==> src/rtl/vga_line_prefetch_pkg.sv <==
// Shared constants and types for the VGA line prefetcher and its line RAM.
package vga_pkg;

  localparam int H_ACTIVE       = 640;
  localparam int V_ACTIVE       = 480;
  localparam int WORDS_PER_LINE = 20;
  localparam int IDX_W          = 5;

  typedef enum logic {
    IDLE  = 1'b0,
    FETCH = 1'b1
  } prefetch_state_t;

endpackage

==> src/rtl/vga_line_ram.sv <==
// Ping-pong pair of line buffers: one synchronous write port, one combinational read port.
module vga_line_ram
  import vga_pkg::*;
#(
  parameter int WORDS = WORDS_PER_LINE
) (
  input  logic             clk,
  input  logic             nrst,
  input  logic             we,
  input  logic             wr_bank,
  input  logic [IDX_W-1:0] wr_idx,
  input  logic [31:0]      wr_data,
  input  logic             rd_bank,
  input  logic [IDX_W-1:0] rd_idx,
  output logic [31:0]      rd_data
);

  logic [31:0] mem [2][WORDS];

  always_ff @(posedge clk or negedge nrst) begin
    if (!nrst) begin
      for (int b = 0; b < 2; b++) begin
        for (int w = 0; w < WORDS; w++) begin
          mem[b][w] <= '0;
        end
      end
    end else if (we && (int'(wr_idx) < WORDS)) begin
      mem[wr_bank][wr_idx] <= wr_data;
    end
  end

  // Indices past the end of a row read as blank pixels rather than aliasing.
  assign rd_data = (int'(rd_idx) < WORDS) ? mem[rd_bank][rd_idx] : '0;

endmodule

==> src/rtl/vga_line_prefetch.sv <==
// Streams one framebuffer row from SRAM into the back line buffer while the
// front buffer feeds the scan-out pixel path.
module vga_line_prefetch #(
  parameter logic [31:0] BASE_ADDR      = 32'd0,
  parameter int          WORDS_PER_LINE = 20,
  parameter int          LINES          = 480
) (
  input  logic        clk,
  input  logic        nrst,
  input  logic        fetch_start,
  input  logic [8:0]  fetch_row,
  input  logic        swap,
  input  logic        rd_en,
  input  logic [9:0]  rd_x,
  input  logic [31:0] SRAM_data_in,
  input  logic        SRAM_busy,
  output logic [31:0] word_address_dest,
  output logic [3:0]  byte_select,
  output logic        data_en,
  output logic        pixel_data,
  output logic        fetch_busy,
  output logic        fetch_done,
  output logic        underrun,
  output logic        bad_row
);

  import vga_pkg::*;

  prefetch_state_t  state;
  logic [IDX_W-1:0] idx;
  logic             front_sel;
  logic             capture;
  logic             last_word;
  logic [31:0]      front_word;

  // A swap always wins over a capture on the same edge, so an aborted fetch
  // never writes into what has just become the front buffer.
  assign capture   = (state == FETCH) && data_en && !SRAM_busy && !swap;
  assign last_word = (int'(idx) == WORDS_PER_LINE - 1);

  vga_line_ram #(
    .WORDS(WORDS_PER_LINE)
  ) u_ram (
    .clk     (clk),
    .nrst    (nrst),
    .we      (capture),
    .wr_bank (~front_sel),
    .wr_idx  (idx),
    .wr_data (SRAM_data_in),
    .rd_bank (front_sel),
    .rd_idx  (rd_x[9:5]),
    .rd_data (front_word)
  );

  always_ff @(posedge clk or negedge nrst) begin
    if (!nrst) begin
      state             <= IDLE;
      idx               <= '0;
      front_sel         <= 1'b0;
      word_address_dest <= '0;
      byte_select       <= 4'h0;
      data_en           <= 1'b0;
      fetch_busy        <= 1'b0;
      fetch_done        <= 1'b0;
      underrun          <= 1'b0;
      bad_row           <= 1'b0;
    end else begin
      fetch_done <= 1'b0;
      bad_row    <= 1'b0;

      if (swap) begin
        front_sel <= ~front_sel;
      end

      case (state)
        IDLE: begin
          if (fetch_start) begin
            if (int'(fetch_row) < LINES) begin
              state             <= FETCH;
              idx               <= '0;
              data_en           <= 1'b1;
              byte_select       <= 4'hF;
              fetch_busy        <= 1'b1;
              word_address_dest <= BASE_ADDR + (32'(fetch_row) * 32'(WORDS_PER_LINE));
            end else begin
              bad_row <= 1'b1;
            end
          end
        end

        FETCH: begin
          if (swap) begin
            state             <= IDLE;
            idx               <= '0;
            data_en           <= 1'b0;
            byte_select       <= 4'h0;
            fetch_busy        <= 1'b0;
            word_address_dest <= '0;
            underrun          <= 1'b1;
          end else if (capture) begin
            if (last_word) begin
              state             <= IDLE;
              idx               <= '0;
              data_en           <= 1'b0;
              byte_select       <= 4'h0;
              fetch_busy        <= 1'b0;
              word_address_dest <= '0;
              fetch_done        <= 1'b1;
            end else begin
              idx               <= idx + 1'b1;
              word_address_dest <= word_address_dest + 32'd1;
            end
          end
        end

        default: begin
          state <= IDLE;
        end
      endcase
    end
  end

  // Pixel read uses the pre-edge front_sel, so a swap shows up one cycle later.
  always_ff @(posedge clk or negedge nrst) begin
    if (!nrst) begin
      pixel_data <= 1'b0;
    end else begin
      pixel_data <= (rd_en && (rd_x < 10'(H_ACTIVE))) ? front_word[rd_x[4:0]] : 1'b0;
    end
  end

endmodule

==> config.mk <==
export PLATFORM = ihp-sg13g2
export DESIGN_NAME = vga_line_prefetch
export DESIGN_NICKNAME = d
export VERILOG_FILES = /design/src/rtl/vga_line_prefetch_pkg.sv /design/src/rtl/vga_line_ram.sv /design/src/rtl/vga_line_prefetch.sv
export SDC_FILE = /design/constraint.sdc
export NUM_CORES = 2
export LEC_CHECK = 0
export BUFFER_PORTS_ARGS = -buffer_cell sg13g2_buf_2
export CORE_ASPECT_RATIO = 0.9
export CORE_MARGIN = 30
export CORE_UTILIZATION = 29
export CTS_CLUSTER_SIZE = 7
export DETAILED_ROUTE_END_ITERATION = 12
export GPL_ROUTABILITY_DRIVEN = 0
export MAX_ROUTING_LAYER = Metal4
export PLACE_DENSITY_LB_ADDON = 0.15
export SETUP_SLACK_MARGIN = 0.05
export SLEW_MARGIN = 25
export SYNTH_ARGS = -nofsm -noshare
export SYNTH_HDL_FRONTEND = slang
export SYNTH_SLANG_ARGS = --single-unit
==> constraint.sdc <==
create_clock -name clk -period 2.9 [get_ports clk]
set_clock_uncertainty 0.2 [all_clocks]
set_input_delay 0.145 -clock clk [delete_from_list [all_inputs] [get_ports clk]]
set_output_delay 0.145 -clock clk [all_outputs]
set_load 0.005 [all_outputs]
# Word-level counts from Yosys, hierarchy flattened
# Index checks and enable logic that the tools add are counted.
[word_totals] regBits=1328 in_bits=57 elab_cells=139
[classes] add_sub_neg=2 multipliers=1 magnitude_cmp=11 eq_ne=5 n_mux=52 bitwise=6 n_reduce_logical=12
[ops] cell="$mux W640" count=4
[ops] cell="$bwmux W1280" count=1
[ops] cell="$demux W640 S1" count=1
[ops] cell="$mux W32" count=9
[ops] cell="$bmux W32 S5" count=1
[ops] cell="$demux W32 S5" count=1
[ops] cell="$pmux W32 S2" count=1
[ops] cell="$add A32 B1 Y32 const B" count=1
[ops] cell="$mux W5" count=5
[ops] cell="$mux W4" count=5
[ops] cell="$mux W1" count=19
[ops] cell="$ge A6 B6 Y1 const B" count=2
[ops] cell="$mul A9 B3 Y12 const B" count=1
[ops] cell="$not A5 Y6" count=2
[ops] cell="$lt A10 B10 Y1 const B" count=1
[ops] cell="$lt A5 B5 Y1 const B" count=2
[ops] cell="$pmux W5 S2" count=1
[ops] cell="$lt A9 B9 Y1 const B" count=1
[ops] cell="$pmux W4 S2" count=1
[ops] cell="$logic_and A1 B1 Y1" count=7
[ops] cell="$lt A5 B6 Y1 const B" count=1
[ops] cell="$lt A6 B1 Y1 const B" count=1
[ops] cell="$ne A3 B2 Y1 const B" count=2
[ops] cell="$add A5 B1 Y5 const B" count=1
[ops] cell="other kinds (12)" count=18

# Logic depth before layout (Yosys ltp)
[depth] depth_word=11 ltp_mapped=15 mapped_depth_nobuf=9

# Cells and area by module
# From an unflattened synthesis, not the netlist that was laid out.
[unflattened] cells_unflattened=4216 hier_area_um2=116117.3
[modules_own_cells] mod="vga_line_ram" instances=1 cells_per_inst=3836 area_each_um2=110582.0
[modules_own_cells] mod="vga_line_prefetch" instances=1 cells_per_inst=380 area_each_um2=5535.3

# Least setup slack after synthesis
# OpenSTA, ideal clock, no wires.
[synth_path] path_kind="register to register" from="reg word_address_dest[1]" to="reg word_address_dest[31]" setup_ns=0.122 arrival_time_ns=1.853 required_ns=2.578 path_slack_ns=0.725 stages_incl_launch_ff=16 cell_sequence="dfrbpq_1 buf_8 nand3_1 buf_4 nor4_2 and4_1 buf_8 and4_1 buf_8 and4_1 buf_8 and4_1 buf_8 a21oi_2 o21ai_1 nand2_1"
[synth_between] elab_chain_cells=5
[synth_rtl] item="from (decl)" line="vga_line_prefetch.sv:17" source="output logic [31:0] word_address_dest,"
[synth_rtl] item="from (signal assigned)" line="vga_line_prefetch.sv:84" source="word_address_dest <= BASE_ADDR + (32'(fetch_row) * 32'(WORDS_PER_LINE));"
[synth_rtl] item="from (signal assigned)" line="vga_line_prefetch.sv:111" source="word_address_dest <= word_address_dest + 32'd1;"
[synth_rtl] item="$add A32 B1 Y32" line="vga_line_prefetch.sv:111"
[synth_rtl] item="$mux W32" line="vga_line_prefetch.sv:101" source="if (last_word) begin"
[synth_rtl] item="$mux W32" line="vga_line_prefetch.sv:100" source="end else if (capture) begin"
[synth_rtl] item="$mux W32" line="vga_line_prefetch.sv:92" source="if (swap) begin"
[synth_rtl] item="$pmux W32 S2" line="vga_line_prefetch.sv:75" source="case (state)"
# No other way between the ends. The select of a mux whose other input is x is not followed.
# A chain may end at the register's enable or synchronous reset.

# Worst setup path after layout
[layout_path] from="reg front_sel" to="reg pixel_data"
[layout_between] elab_chain_cells=11
[layout_rtl] item="from (decl)" line="vga_line_prefetch.sv:31" source="logic front_sel;"
[layout_rtl] item="from (signal assigned)" line="vga_line_prefetch.sv:72" source="front_sel <= ~front_sel;"
[layout_rtl] item="$not A1 Y2 (not written as such)" line="vga_line_ram.sv:33" source="assign rd_data = (int'(rd_idx) < WORDS) ? mem[rd_bank][rd_idx] : '0;"
[layout_rtl] item="$mux W640 (not written as such) (3 in a row)" line="vga_line_ram.sv:33"
[layout_rtl] item="$bmux W32 S5" line="vga_line_ram.sv:33"
[layout_rtl] item="$mux W32 (not written as such) (2 in a row)" line="vga_line_ram.sv:33"
[layout_rtl] item="$mux W32" line="vga_line_ram.sv:33"
[layout_rtl] item="$bmux W1 S5" line="vga_line_prefetch.sv:128" source="pixel_data <= (rd_en && (rd_x < 10'(H_ACTIVE))) ? front_word[rd_x[4:0]] : 1'b0;"
[layout_rtl] item="$mux W1 (not written as such)" line="vga_line_prefetch.sv:128"
[layout_rtl] item="$mux W1" line="vga_line_prefetch.sv:128"
[layout_rtl] item="to (signal assigned)" line="vga_line_prefetch.sv:128"
[layout_rtl] item="to (decl)" line="vga_line_prefetch.sv:20" source="output logic pixel_data,"
# No other way between the ends. The select of a mux whose other input is x is not followed.

==> impl_results.md <==
- Vias in the first global route: 44.0k
- Power, Total: 49.1 mW
- Final min period: 2.68 ns
- Most common cell after layout, fill and taps aside: mux2_1
- Leak: between 15000 and 20000 nW
- Antenna Nets Post-Route: 0
- Synth Cell Area: 0.114 mm^2
- Synth area leader: dfrbpq_1
- Top-area cell type share of the netlist area: 0.571
- CTS sink cnt: 1324
- P per Cell Area: 377 mW/mm^2
- Critical path arrival: roughly 2.8 ns
- Final setup viols: 0
- Starting density of the core: 0.292
- Critical Path RT: 3.01 ns
- Register Area: 0.0649 mm^2
- Fmax: 373 MHz
- Worst VDD drop: ~0.0068 V
- Layout area overhead: 14.8%
- Final cell count without fillers: 5270
- DP HPWL: 231000 um
- Commonest non-fill, non-tap cells in the layout: mux2_1, dfrbpq_1, buf_1
- RSZ-0062 raised after global routing: false
- Clock power share: 0.374
- Slew margin rel.: 0.771
- Setup TNS: 0 ns
- Core Rows: 156
- Fillers: 23.7k
- Placeable Area: 0.389 mm^2
- CP startpoint kind: flop
- Internal power: 40.3 mW
- Syn_nets: 4497
- Most used DFF post-synth: dfrbpq_1
- Worst skew pair latency: roughly 0.45 ns
- Die area: 0.470 mm^2
- CTS clk-pin slew, worst paths: 0.03 ns
- Pins over their fanout limit: 2
- Ys Warns: 1
- Max Cap Violations: 0
- Pin count of the biggest net entering global routing: 17
- Flops & latches, synth: 1324
- Switching share of power: 0.179
- Via-to-Cell Ratio: 7.39
- Final net count: 5322
- WL/cell: 59.0 um
- First-pass GRT wire length: between 400000 and 500000 um
- Least-Margin Pin Slew: around 0.58 ns
- Final worst setup slack: approximately 0.22 ns
- GRT Total Usage: 0.115
- CTS tree: built
- H-Tree Depth: 5
- Pre-antenna DRT Iters: 5
- Final period util: 0.924
- Cell variety after synth: 34
- HP Class: reg -> reg
- Metal3 Use GR: 0.158
- Sequential share of power: 0.531
- Vias post-DR: 39.0k
- I/O pin total: 99
- WS Path Type: reg -> reg
- Worst slack at placement: -0.110 ns
- Status: complete, but fails checks
- DRC Markers: 0
- Post-synthesis cell count: 4440
- IO Port Bufs: just under 100
- Avg Cell Area, Syn: 25.6 um^2
- Die height: 654 um
- Most Crowded Layer GR: Metal2
- Area of the multi-input gates: 0.0438 mm^2
- Placed cells: 4956
- Max Buffers Root-to-Sink: 4
- Worst-path maximum fanout: 8
- # Post-CTS Setup Buffers: 0
- Metal2 Use GR: 0.176
- CTS Buf Count: 239
- Ranking of synthesized cells by area: dfrbpq_1, mux2_1, mux4_1
- Detailed-route wire length: 311000 um
- Switching pwr: about 9 mW
- Fin. max-slew vios: 0
- Tap Count: 0
- Share of cells above drive strength 1: 0.122
- Root Driver: buf_16
- GRT Residual Overflow: 0
- Critical path endpoint category: flop
- Antenna violations before repair: 3
- Fin. Hold Viols: 0
- Iteration-0 DRC Markers: between 1.5k and 2k
- Failing checks: fanout limit
- Post-synthesis sequential area ratio: 0.571
- Die W: about 720 um
- Logic pwr share: 0.095
- Metal4 usage: 0.000957
-- cells in the mapped netlist (all sizes together), types with 10 or more instances --
master	n
mux2	1356
dfrbpq	1324
buf	544
mux4	279
o21ai	158
nand2	129
nand2b	96
nor2	89
nand3	68
a21oi	63
a221oi	52
a22oi	51
inv	34
nand4	33
nor3	33
and2	28
nor2b	22
nor4	17
a21o	14
xnor2	11
or2	10
-- worst max-delay path, cell delays in order (launching register included) --
cell      delay (ns)
dfrbpq_2        0.31
buf_2           0.16
buf_8           0.11
buf_8           0.10
buf_2           0.11
buf_2           0.11
mux4_1          0.17
nand2b_1        0.10
o21ai_1         0.10
a221oi_1        0.20
a221oi_1        0.36
nor3_1          0.12
nor3_1          0.25
o21ai_1         0.13
-- layer usage --
layer,routed length [um],vias up
Metal2,146000,19400
Metal3,161000,415
Metal4,3880,0
Metal1,-,19200
Metal5,0,-
-- logic make-up (layout without fill, tap and decap cells) --
group	count (synthesis)	in the layout	share of synthesized area
buffers and inverters	578	1405	0.0433
DFF	1324	1324	0.571
other	0	3	0
AOI/OAI and AO/OA	338	338	0.0308
xor gates and xnor gates	14	14	0.00179
muxes	1635	1635	0.310
and+or+nand+nor	551	551	0.0426
-- sequential cells by signal (all words and copies together), names as in the netlist --
name               flops
u_ram.mem           1280
word_address_dest     32
idx                    5
bad_row                1
byte_select            1
fetch_done             1
front_sel              1
pixel_data             1
state                  1
underrun               1
-- final timing paths --
path	startpoint	end	slack, ns	cells after the start
max	front_sel$_DFFE_PN0P_	pixel_data$_DFF_PN0_	0.22	13
min	underrun$_DFFE_PN0P_	underrun$_DFFE_PN0P_	0.08	1
max reg2reg	front_sel$_DFFE_PN0P_	pixel_data$_DFF_PN0_	0.22	13
min reg2reg	underrun$_DFFE_PN0P_	underrun$_DFFE_PN0P_	0.08	1
max in group asynchronous	nrst	u_ram.mem[1205]$_DFFE_PN0P_	1.27	7
min in group asynchronous	nrst	u_ram.mem[100]$_DFFE_PN0P_	0.18	2
-- through the flow --
stage / hold slack, ns / cell area (um^2) / utilization
floorplan: 0.0420 / 114000 / -
global placement: 0.0762 / 118000 / 0.304
detailed placement: 0.0808 / 118000 / 0.304
CTS: 0.00415 / 130000 / 0.335
global route: 0.0237 / 130000 / 0.335
finish: 0.0822 / 130000 / 0.335
-- repair_timing --
action	in CTS	in global routing
endpoints found under the setup margin	1	1
hold buffers	68	0
cloned	0	0
endpoints found under the hold margin	927	0
resized for setup	1	3
pin swaps	1	3
-- layout make-up --
class                      count  area share
antenna                        3    0.000125
inverter                      34     0.00142
clock buffer                 242      0.0842
sequential                  1324       0.498
multi-input combinational   2538       0.336
timing repair buffer        1128      0.0809
clock inverter                 1   0.0000418
-- power by group through the flow --
stage,clock (mW),sequential [mW],combinational [mW]
2_1_floorplan,0,26.1,2.96
3_3_place_gp,0,26.3,4.63
3_5_place_dp,0,26.3,4.63
4_1_cts,18.4,26.1,4.72
5_1_grt,19.1,26.1,5.01
6_report,18.3,26.1,4.68
No activity file was read; power rests on OpenSTA's default activity.
